`config.mk`:
```
export PLATFORM = asap7
export DESIGN_NAME = fir_coeff_loader_flat
export DESIGN_NICKNAME = d
export VERILOG_FILES = /design/src/rtl/fir_pkg.sv /design/src/rtl/fir_coeff_loader_if.sv /design/src/rtl/fir_coeff_bank.sv /design/src/rtl/fir_coeff_loader.sv /design/src/flat_wrapper.sv
export SDC_FILE = /design/constraint.sdc
export NUM_CORES = 1
export LEC_CHECK = 0
export BUFFER_PORTS_ARGS = -buffer_cell BUFx2_ASAP7_75t_R
export CAP_MARGIN = 20
export CORE_MARGIN = 0.5
export CORE_UTILIZATION = 30
export CORNER = TC
export DETAILED_ROUTE_END_ITERATION = 16
export PLACE_DENSITY_LB_ADDON = 0.08
export SYNTH_ARGS = -nofsm -noshare
export SYNTH_HDL_FRONTEND = slang
export SYNTH_SLANG_ARGS = --single-unit
```
`constraint.sdc`:
```
# times in ps, capacitances in fF
create_clock -name clk -period 740 [get_ports clk]
set_clock_uncertainty 10 [all_clocks]
set_input_delay 74 -clock clk [delete_from_list [all_inputs] [get_ports clk]]
set_output_delay 74 -clock clk [all_outputs]
set_load 1 [all_outputs]
```
`src/rtl/fir_pkg.sv`:
```
// Shared FIR types and sizing helpers: loader FSM states, tap count, index width.
// Latency: n/a (package only).
// Backpressure: n/a (package only).
package fir_pkg;

  typedef enum logic [1:0] {
    IDLE = 2'd0,
    LOAD = 2'd1,
    PEND = 2'd2
  } loader_state_t;

  // Number of taps for a FIR with the given number of delay blocks.
  function automatic int taps(input int delays);
    return delays + 1;
  endfunction

  // Width of an index that addresses n_taps entries; never narrower than 1 bit.
  function automatic int idx_width(input int n_taps);
    return (n_taps <= 2) ? 1 : $clog2(n_taps);
  endfunction

endpackage

```
`src/rtl/fir_coeff_loader_if.sv`:
```
// Coefficient word stream: valid/ready handshake carrying one N-bit word plus an end-of-set flag.
// Latency: n/a (bundle of wires).
// Backpressure: the slave holds off the master by dropping load_ready; the master holds its word until taken.
//   load_valid : word and last flag are valid this cycle
//   load_ready : slave can take a word this cycle
//   load_data  : coefficient word, sent tap 0 first
//   load_last  : final word of a set
interface fir_coeff_loader_if #(
  parameter int N = 32
);
  logic         load_valid;
  logic         load_ready;
  logic [N-1:0] load_data;
  logic         load_last;

  modport master (
    output load_valid,
    output load_data,
    output load_last,
    input  load_ready
  );

  modport slave (
    input  load_valid,
    input  load_data,
    input  load_last,
    output load_ready
  );
endinterface

```
`src/rtl/fir_coeff_bank.sv`:
```
// Shadow coefficient bank plus the active bank driven to the FIR; commit copies shadow to active in one edge.
// Latency: a write lands in shadow on the next edge; b follows shadow one edge after commit.
// Backpressure: none; always accepts a write and a commit.
//   clk, rst : clock and async active-high reset (clears shadow and b)
//   wr_en/wr_idx/wr_dat : write one word into shadow[wr_idx]
//   commit   : copy the whole shadow into b
//   b        : active coefficients, tap i at bits [(i+1)*N-1 : i*N]
module fir_coeff_bank #(
  parameter int TAPS = 4,
  parameter int N    = 32,
  parameter int IW   = 2
) (
  input  logic            clk,
  input  logic            rst,
  input  logic            wr_en,
  input  logic [IW-1:0]   wr_idx,
  input  logic [N-1:0]    wr_dat,
  input  logic            commit,
  output logic [TAPS*N-1:0] b
);

  logic [N-1:0]      shadow [TAPS];
  logic [TAPS*N-1:0] shadow_flat;

  always_ff @(posedge clk or posedge rst) begin
    if (rst) begin
      for (int i = 0; i < TAPS; i++) shadow[i] <= '0;
    end else if (wr_en) begin
      shadow[wr_idx] <= wr_dat;
    end
  end

  always_comb begin
    shadow_flat = '0;
    for (int i = 0; i < TAPS; i++) shadow_flat[i*N +: N] = shadow[i];
  end

  // The active bank is only ever replaced as a whole, so the FIR never sees a mix of sets.
  always_ff @(posedge clk or posedge rst) begin
    if (rst) begin
      b <= '0;
    end else if (commit) begin
      b <= shadow_flat;
    end
  end

endmodule

```
`src/rtl/fir_coeff_loader.sv`:
```
// Collects a serial set of TAPS coefficient words and swaps them into the FIR bus atomically on apply_en.
// Latency: with apply_en high, b updates one edge after the last word is taken; updated/err are 1-cycle registered pulses.
// Backpressure: load_ready low during reset release cycle and while a complete set waits for apply_en; no buffering.
//   clk, rst   : clock and async active-high reset
//   load       : coefficient stream (slave side)
//   apply_en   : commit permitted this cycle
//   abort      : flush a partial or pending set; wins over transfer and commit
//   b          : active coefficients, tap 0 in the LSBs
//   busy       : load in progress or commit pending
//   updated    : b changed this cycle
//   err        : malformed set discarded
module fir_coeff_loader
  import fir_pkg::*;
#(
  parameter int DELAYS = 3,
  parameter int N      = 32
) (
  input  logic                      clk,
  input  logic                      rst,
  fir_coeff_loader_if.slave         load,
  input  logic                      apply_en,
  input  logic                      abort,
  output logic [taps(DELAYS)*N-1:0] b,
  output logic                      busy,
  output logic                      updated,
  output logic                      err
);

  localparam int            TAPS     = taps(DELAYS);
  localparam int            IW       = idx_width(TAPS);
  localparam logic [IW-1:0] LAST_IDX = IW'(TAPS - 1);

  loader_state_t state_q, state_d;
  logic [IW-1:0] idx_q, idx_d;
  logic          rdy_en_q;
  logic          updated_q, err_q;
  logic          xfer, commit, err_d;

  // Held low through reset and the first edge after it, so ready rises one cycle after release.
  always_ff @(posedge clk or posedge rst) begin
    if (rst) rdy_en_q <= 1'b0;
    else     rdy_en_q <= 1'b1;
  end

  assign load.load_ready = rdy_en_q && (state_q != PEND);
  assign busy            = (state_q != IDLE);
  assign updated         = updated_q;
  assign err             = err_q;

  always_ff @(posedge clk or posedge rst) begin
    if (rst) begin
      state_q   <= IDLE;
      idx_q     <= '0;
      updated_q <= 1'b0;
      err_q     <= 1'b0;
    end else begin
      state_q   <= state_d;
      idx_q     <= idx_d;
      updated_q <= commit;
      err_q     <= err_d;
    end
  end

  always_comb begin
    state_d = state_q;
    idx_d   = idx_q;
    err_d   = 1'b0;
    commit  = 1'b0;
    // abort drops any word offered in the same cycle, even in IDLE.
    xfer    = load.load_valid && load.load_ready && !abort;

    case (state_q)
      IDLE, LOAD: begin
        if (abort) begin
          state_d = IDLE;
          idx_d   = '0;
        end else if (xfer) begin
          if (idx_q == LAST_IDX) begin
            if (load.load_last) begin
              state_d = PEND;
            end else begin
              // Set longer than TAPS words.
              err_d   = 1'b1;
              state_d = IDLE;
              idx_d   = '0;
            end
          end else if (load.load_last) begin
            // Set shorter than TAPS words.
            err_d   = 1'b1;
            state_d = IDLE;
            idx_d   = '0;
          end else begin
            state_d = LOAD;
            idx_d   = idx_q + 1'b1;
          end
        end
      end
      PEND: begin
        if (abort) begin
          state_d = IDLE;
          idx_d   = '0;
        end else if (apply_en) begin
          commit  = 1'b1;
          state_d = IDLE;
          idx_d   = '0;
        end
      end
      default: begin
        state_d = IDLE;
        idx_d   = '0;
      end
    endcase
  end

  fir_coeff_bank #(
    .TAPS (TAPS),
    .N    (N),
    .IW   (IW)
  ) u_bank (
    .clk    (clk),
    .rst    (rst),
    .wr_en  (xfer),
    .wr_idx (idx_q),
    .wr_dat (load.load_data),
    .commit (commit),
    .b      (b)
  );

endmodule

```
`src/flat_wrapper.sv`:
```
// flat-port wrapper written by rule: the top's interface ports become plain ports
module fir_coeff_loader_flat import fir_pkg::*;
#(
  parameter int DELAYS = 3,
  parameter int N      = 32
)
  (clk, rst, apply_en, abort, b, busy, updated, err, load_load_valid, load_load_data, load_load_last, load_load_ready);
  fir_coeff_loader_if #(.N(N)) load_i ();
  input  logic clk;
  input  logic rst;
  input  logic apply_en;
  input  logic abort;
  output logic [taps(DELAYS)*N-1:0] b;
  output logic busy;
  output logic updated;
  output logic err;
  input wire logic [$bits(load_i.load_valid)-1:0] load_load_valid;
  input wire logic [$bits(load_i.load_data)-1:0] load_load_data;
  input wire logic [$bits(load_i.load_last)-1:0] load_load_last;
  output wire logic [$bits(load_i.load_ready)-1:0] load_load_ready;
  assign load_i.load_valid = load_load_valid;
  assign load_i.load_data = load_load_data;
  assign load_i.load_last = load_load_last;
  assign load_load_ready = load_i.load_ready;
  fir_coeff_loader #(.DELAYS(DELAYS), .N(N)) u_core (.clk(clk), .rst(rst), .load(load_i), .apply_en(apply_en), .abort(abort), .b(b), .busy(busy), .updated(updated), .err(err));
endmodule
```
# Yosys cells after proc, flatten, opt, wreduce, memory -nomap -nowiden
# Index checks and enable logic that the tools add are counted.
[word_totals]
mem_bits_rw = 0
latch_bits = 0
reg_bits = 263
mem_count = 0
wordCells = 57
romBits = 0
[op_classes]
n_reduce_logical = 10
magnitude_cmp = 2
muxes = 26
mul = 0
shift = 0
add_sub_neg = 1
n_eq_ne = 7
div_mod_pow = 0
n_bitwise = 1
[op_table]
columns = ["operator", "count"]
rows = [
  ["128-bit bitwise mux", 1],
  ["32-bit demux with 2-bit select", 1],
  ["32-bit two-way mux", 1],
  ["2-bit two-way mux", 11],
  ["1-bit two-way mux", 10],
  ["2-bit one-hot mux with 2 select lines", 2],
  ["3-bit inequality test (second input constant)", 2],
  ["2-bit equality test (second input constant)", 2],
  ["1-bit logical AND", 4],
  ["4-bit inequality test (second input constant)", 1],
  ["3-bit >= comparator (second input constant)", 1],
  ["3-bit by 1-bit less-than comparator with 1-bit output (second input constant)", 1],
  ["2-bit NOT with 3-bit output", 1],
  ["3-bit AND reduction", 1],
  ["2-bit by 1-bit adder with 2-bit output (second input constant)", 1],
  ["2-bit by 1-bit equality test with 1-bit output (second input constant)", 1],
  ["2-bit zero test", 1],
  ["2-bit inequality test (second input constant)", 1],
  ["2-bit AND reduction", 1],
  ["2-bit nonzero test", 1],
  ["2-bit OR reduction", 1],
  ["1-bit zero test", 1],
]

# Logic depth before layout (Yosys ltp)
# Gate-level depths: netlist of the first run.
[depth]
word_depth = 7
depth_mapped = 9

# Modules after synthesis
# A second synthesis of the first run with hierarchy kept.
[hier_totals]
cells_unflattened = 1086
area_unflattened_um2 = 170.440
[modules_own_cells]
columns = ["mod", "instances", "area_per_inst_um2", "cells_each", "seq_area_each_um2"]
rows = [
  ["fir_coeff_bank", 1, 164.667, 1043, 97.044],
  ["fir_coeff_loader", 1, 5.774, 43, 2.654],
]

# Least setup slack after synthesis of the first run
# No wires, ideal clock.
[synth_timing]
kind = "register to register"
start = "register u_core.idx_q[0]"
end = "register u_core.u_bank.shadow[100] (netlist name)"
required_time_ps = 706.0
path_stages_with_launch = 7
n_path_buf = 2
synth_period_minus_slack_ps = 270.2
slack_ps = 469.8
arrival_time_ps = 236.2
cell_sequence = "DFFASRHQNx1 > INVx1 > OR3x1 > OR3x1 > BUFx3 > BUFx6f > AOI21x1"
[synth_between]
elab_chain_len = 6
elab_cells_between_ends = 7
classes_between = "order compare (2); mux (3); bitwise (1); reduce/logical (1)"
[synth_lines]
columns = ["element", "line_no", "text"]
rows = [
  ["start, declared", "fir_coeff_loader.sv:34", "logic [IW-1:0] idx_q, idx_d;"],
  ["start signal, assigned", "fir_coeff_loader.sv:58", "idx_q <= idx_d;"],
  ["2-bit NOT with 3-bit output (not written as such) *", "fir_coeff_bank.sv:29", "shadow[wr_idx] <= wr_dat;"],
  ["3-bit >= comparator (not written as such) or 3-bit by 1-bit less-than comparator with 1-bit output (tied branches)", "fir_coeff_bank.sv:29", ""],
  ["1-bit logical AND (not written as such)", "fir_coeff_bank.sv:29", ""],
  ["32-bit two-way mux (not written as such)", "fir_coeff_bank.sv:29", ""],
  ["32-bit demux with 2-bit select *", "fir_coeff_bank.sv:29", ""],
  ["128-bit bitwise mux *", "fir_coeff_bank.sv:29", ""],
  ["end signal, assigned by index", "fir_coeff_bank.sv:29", ""],
  ["end, declared", "fir_coeff_bank.sv:22", "logic [N-1:0] shadow [TAPS];"],
]
# Every way passes the cells marked *; elsewhere a longest branch is shown, timed or not.
# A chain may end at the register's enable or synchronous reset.

# Final worst setup path of the first run
[layout_timing]
start = "register u_core.state_q[1]"
end = "output port load_load_ready"
[layout_between]
elab_chain_len = 2
[layout_lines]
columns = ["element", "line_no", "text"]
rows = [
  ["start, declared", "fir_coeff_loader.sv:33", "loader_state_t state_q, state_d;"],
  ["start signal, assigned", "fir_coeff_loader.sv:57", "state_q <= state_d;"],
  ["2-bit inequality test", "fir_coeff_loader.sv:45", "assign load.load_ready = rdy_en_q && (state_q != PEND);"],
  ["1-bit logical AND", "fir_coeff_loader.sv:45", ""],
  ["end, declared", "flat_wrapper.sv:20", "output wire logic [$bits(load_i.load_ready)-1:0] load_load_ready;"],
]
# Every way passes these cells.

==> implementation parameters, run 1 <==
Parameter                              Value

Synth
  Share of the synthesized area in the top cell type    57.3%
  Share of synthesized flip-flops with an asynchronous set or reset    100%
  Number of instances in the synthesized netlist    1165
  Avg Cell Area, Syn    between 0.1 and 0.15 um^2
  Yosys synthesis warning count    1
  Top_reg_cell synth    DFFASRHQNx1
  Top area cells in the synthesized netlist    DFFASRHQNx1 57%, OA21x2 13%, INVx1 6.7%
  Distinct cell type count of the synthesized netlist    27
  Count leader, synth    INVx1
  Proportion of synthesized chip area in sequential cells    57.3%
  Post-synthesis cell type with the largest combined area    DFFASRHQNx1
  Cell area after synthesis    174 um^2
  Cell types with the highest counts after synthesis    265 x INVx1, 263 x DFFASRHQNx1, 224 x OA21x2
  Flop and latch count out of synthesis    263

GRT
  Pin count of the biggest net entering global routing    142
  Global-route wire length before repair    6410 um
  M3 layer usage reported by global route    14.3%
  Vias in the first global route    10300
  Grt M2 use    22.0%
  Global-route layer with the greatest usage    M2
  Sum of overflow across all layers after global routing    0
  Total Routing Usage GR    8.06%
  M4 track demand over resource    1.73%

Power
  Worst vdd rail ir drop    0.00173 V
  Power density of the placed cells    3820 nW/um^2
  Static Leak    0.151 uW

Placed design
  Input/output buffers    about 170
  Post-Place Setup Slack    307 ps
  GP Congestion    0.541
  Total placed cells including tap cells    between 1500 and 2000
  Hpwl dp    2760 um

Route
  Number of DRC violations after detailed routing    0
  Detail-routed via count per cell    6.68
  Antenna-violating nets left    0
  Initial DRT Pass Iterations    4
  Number of DRC markers after the initial detailed-route iteration    222
  Wire length per cell after detailed routing    2.47 um
  Detailed Route WL    4280 um
  Routed via count    between 10000 and 15000

CTS
  TritonCTS clock tree    built
  Clock edge transition at the registers on the reported setup and hold paths    15 ps
  Number of setup buffers added after CTS    0
  Clk sink count    263
  H-Tree Depth    1
  Number of resized instances in the post-cts repair step    0
  Largest buffer count on any clock path    3
  Cts bufs inserted    17
  Clk Latency, worst-skew pair    88 ps
  CTS root buffer    BUFx8

Floorplan
  Die Height    25.1 um
  Number of core rows    89
  I/O pin total    170
  Width of the chip    25.1 um
  Core Box Area    577 um^2
  Die footprint    629 um^2
  Initial standard-cell utilization of the core    30.1%

Layout
  Layout Cells excl Fill    1731
  Fraction of layout instances using a drive strength above 1    ~29%
  Layout net count    1581
  Syn-to-layout area delta    17.0%
  Diodes inserted    0

Timing
  Final critical-path share of the clock period    a little under two thirds
  Top achievable clock speed    2.11 GHz
  Setup TNS    0 ps
  Unrepaired setup endpoints after global routing    no
  Final setup violating endpoints    0
  Fin worst setup slack    267 ps
  Number of pins exceeding their max-slew limit in the final report    55
  Final count of hold timing violations    1
  Crit path time final    473 ps
  Worst hold margin    -0.609 ps
  Tightest Pin Transition    367 ps
  Relative max-transition margin    -14.6%

Setup path
  Worst endpoint data arrival time    between 300 and 400 ps
  Kind of start point of the critical path    flip-flop
  Worst EP required    between 600 and 700 ps
  Critical path fanouts, max    39
  Worst Setup End Kind    primary output
  Type of the worst setup path    flip-flop to primary output

Run status
  Outcome    finished, violations left
  Violated checks    hold timing, slew limit

Job
  Number of violations of the max-capacitance limit    0

Min path
  Worst min-delay path class    input port to asynchronous set/reset pin
layout by cell type (no fill, tap or decap), drive strengths merged, types with 2 or more instances in the layout:
cell type / n
AOI21: 34
AND3: 7
AND2: 5
AND4: 34
INV: 269
BUF: 208
DFFASRHQN: 263
NAND2: 132
NOR2: 2
TIEHI: 264
OR4: 98
OR3: 4
OA21: 224
AO21: 2
flip-flops by register name, indices dropped and copies added (netlist names):
register	count
u_core.err	1
u_core.u_bank.b	128
u_core.u_bank.shadow	128
u_core.rdy_en_q	1
u_core.state_q	2
u_core.updated	1
u_core.idx_q	2
layout make-up:
type                       instances  area (um^2)
multi-input combinational        549         54.7
clock buffer                      27         6.52
fill                            2913          374
inverter                         267         11.8
tie                              264         11.5
timing repair buffer             181         14.0
clock inverter                     2        0.219
tap                              178         5.19
sequential                       263         99.7
cells by family (layout without fill, tap and decap cells):
logic type / count (synthesis) / count (layout) / synth area share [%]
buffers and inverters: 352 / 477 / 11.3
AND/OR/NAND/NOR: 284 / 284 / 15.5
AO/OA/AOI/OAI: 263 / 263 / 15.8
flip-flops: 263 / 263 / 57.3
XOR/XNOR: 2 / 2 / 0.184
other: 1 / 264 / 0.0251
metrics by stage:
step	area [um^2]	total power (uW)	utilization, %	hold slack, ps
floorplan	186	422	-	48.4
global placement	196	449	34.0	50.1
detailed placement	196	449	34.0	50.6
CTS	203	787	35.2	10.0
global route	204	806	35.3	1.80
finish	204	778	35.3	-0.609
critical path, stage by stage (launching register included):
cell and delay (ps):
DFFASRHQNx1 89, INVx3 18, AO21x2 68, INVx3 68, BUFx2 44
per-layer routing:
layer | wire length [um] | vias up
M1 | - | 4187
M4 | 259 | 117
M2 | 2010 | 6772
M3 | 1880 | 487
M6 | 0 | 0
M5 | 128 | 2
M7 | 0 | -
where the power goes:
group          internal [uW]  total (uW)  switching (uW)
registers                319         344            24.5
clock network            183         336             153
logic                   41.1        97.8            56.6
final timing paths:
check                                           from                        end  slack (ps)  cells past startpoint
min in group clk                            apply_en          u_core.state_q[1]          21                      3
setup / recovery                   u_core.state_q[1]            load_load_ready         267                      4
setup reg to reg                   u_core.state_q[1]   u_core.u_bank.shadow[86]         303                      5
max in group asynchronous                        rst   u_core.u_bank.shadow[90]         474                      4
hold reg to reg            u_core.u_bank.shadow[126]  u_core.u_bank.shadow[126]          50                      1
hold / removal                                   rst             u_core.updated        -0.6                      3
repair_timing:
item,in CTS,in global routing
hold buffers,1,0
endpoints found under the setup margin,0,0
endpoints found under the hold margin,8,0
No activity file was read; power rests on OpenSTA's default activity.
==> run 2: changes to the inputs <==
clock period = 430 ps   (was 740 ps; I/O delays follow)
==> implementation parameters, run 2 (synthesized netlist as in run 1, its figures left out) <==
Parameter                              Value

Route
  Detail-routed via count per cell    6.68 (about the same)
  Wire length per cell after detailed routing    2.47 um (about the same)
  Initial DRT Pass Iterations    4 (unchanged)
  Antenna-violating nets left    0 (unchanged)
  Detailed Route WL    4330 um (was 4280 um)
  Number of DRC violations after detailed routing    0 (unchanged)
  Number of DRC markers after the initial detailed-route iteration    285 (was 222)
  Routed via count    11700 (was 11600)

Layout
  Syn-to-layout area delta    18.0% (was 17.0%)
  Post-layout util    35.6% (was 35.3%)
  Largest registers    u_core.u_bank.b x128, u_core.u_bank.shadow x128 (unchanged)
  Highest-count cells in the layout ignoring fill and taps    264 x INVx1, 264 x TIEHIx1, 263 x DFFASRHQNx1 (unchanged)
  Layout net count    1604 (was 1581)
  Diodes inserted    0 (unchanged)
  Fraction of layout instances using a drive strength above 1    29.9% (was 29.0%)

Placed design
  Hpwl dp    2830 um (was 2760 um)
  Input/output buffers    169 (unchanged)
  GP Congestion    0.530 (was 0.541)

Setup path
  Most common cell type on the critical path    INVx3 (unchanged)
  Type of the worst setup path    flip-flop to primary output (unchanged)
  Worst endpoint data arrival time    337 ps (was 389 ps)
  Critical path fanouts, max    36 (was 39)
  Cell breakdown of the critical path    INVx3 > AO21x2 > INVx3 > BUFx3 > BUFx2 (was INVx3 > AO21x2 > INVx3 > BUFx2)
  Kind of start point of the critical path    flip-flop (unchanged)
  Worst-path cell with the longest stage delay    DFFASRHQNx1 (unchanged)
  Worst EP required    377 ps (was 656 ps)
  Largest incremental delay on the critical path    91 ps (was 89 ps)
  Worst Setup End Kind    primary output (unchanged)

CTS
  Clk Latency, worst-skew pair    87 ps (was 88 ps)
  TritonCTS clock tree    built (unchanged)
  CTS root buffer    BUFx8 (unchanged)
  Clock edge transition at the registers on the reported setup and hold paths    17 ps (was 15 ps)
  Largest buffer count on any clock path    3 (unchanged)
  H-Tree Depth    1 (unchanged)
  Cts bufs inserted    17 (unchanged)
  Clk sink count    263 (unchanged)

Floorplan
  Die Height    25.1 um (unchanged)
  Width of the chip    25.1 um (unchanged)
  I/O pin total    170 (unchanged)
  Initial standard-cell utilization of the core    30.1% (unchanged)
  Die footprint    629 um^2 (unchanged)
  Core Box Area    577 um^2 (unchanged)
  Number of core rows    89 (unchanged)

Timing
  Top achievable clock speed    2.57 GHz
  Number of pins exceeding their max-slew limit in the final report    0 (was 55)
  Relative max-transition margin    2.51% (was -14.6%)
  Crit path time final    between 300 and 400 ps
  Final setup violating endpoints    0 (unchanged)
  Final critical-path share of the clock period    around nine tenths
  Setup TNS    0 ps (unchanged)
  Tightest Pin Transition    312 ps (was 367 ps)
  Unrepaired setup endpoints after global routing    no (unchanged)
  Final count of hold timing violations    0 (was 1)

Power
  Worst vdd rail ir drop    0.00279 V (was 0.00173 V)
  Static Leak    0.153 uW (was 0.151 uW)
  Power density of the placed cells    6430 nW/um^2 (was 3820 nW/um^2)
  Tot Pwr    1320 uW (was 778 uW)

GRT
  Sum of overflow across all layers after global routing    0 (unchanged)
  Total Routing Usage GR    8.14% (was 8.06%)
  Vias in the first global route    10400 (was 10300)
  Pin count of the biggest net entering global routing    133 (was 142)
  Global-route wire length before repair    6430 um (was 6410 um)

Job
  Number of violations of the max-capacitance limit    0 (unchanged)

Min path
  Worst min-delay path class    input port to flip-flop (was input port to asynchronous set/reset pin)

Run status
  Outcome    completed (was finished, violations left)
-- run 2: changes by cell type in the layout (fill, tap and decap cells not counted), sizes merged --
cell	change
BUF	+21
-- run 2: worst paths after layout --
kind / from / end / slack, ps / depth (start not counted)
min in group asynchronous: rst / u_core.idx_q[1] / 4 / 4
worst max-delay path: u_core.state_q[1] / load_load_ready / 40 / 5
worst min register to register: u_core.u_bank.shadow[109] / u_core.u_bank.shadow[109] / 49 / 1
max in group asynchronous: rst / u_core.u_bank.shadow[102] / 206 / 5
worst min-delay path: load_load_data[23] / u_core.u_bank.shadow[119] / 3 / 4
worst max register to register: u_core.state_q[1] / u_core.idx_q[0] / 57 / 5
-- run 2: repair_timing --
item | 4_1_cts | 5_1_grt
setup buffers | 0 | 0
endpoints found under the hold margin | 91 | 0
hold buffers | 15 | 0
resized for setup | 0 | 0
-- run 2: cell type report --
type	instances	area, um^2
Tap cell	178	5.19
Multi-Input combinational cell	549	54.7
Tie cell	264	11.5
Timing Repair Buffer	204	16.1
Clock inverter	2	0.160
Inverter	267	11.8
Fill cell	2844	372
Sequential cell	263	99.7
Clock buffer	25	6.09
-- run 2: metrics by stage --
stage          area (um^2)  setup slack [ps]  hold slack [ps]  std cells
2_1_floorplan          186              22.1             48.4       1428
3_3_place_gp           198               102             45.7       1710
3_5_place_dp           198               101             45.9       1710
4_1_cts                205              38.4           0.0442       1752
5_1_grt                205              25.7            0.407       1752
6_report               205              40.3             2.67       1752
-- run 2: worst max-delay path: cells and delay by family (launching register included) --
family	cells	cell delay, ps
flip-flops	1	91
AO/OA/AOI/OAI	1	36
buffers and inverters	4	118
-- run 2: routing by layer --
| metal | global-route usage [%] | routed length (um) |
|---|---|---|
| M2 | 22.2 | 2030 |
| M3 | 14.8 | 1920 |
| M7 | 0 | 0 |
| M6 | 0 | 0 |
| M5 | 1.64 | 107 |
| M4 | 1.60 | 271 |
-- run 2: where the power goes --
part / internal, uW / switching, uW
clock: 295 / 261
combinational: 73.5 / 100
sequential: 549 / 41.0
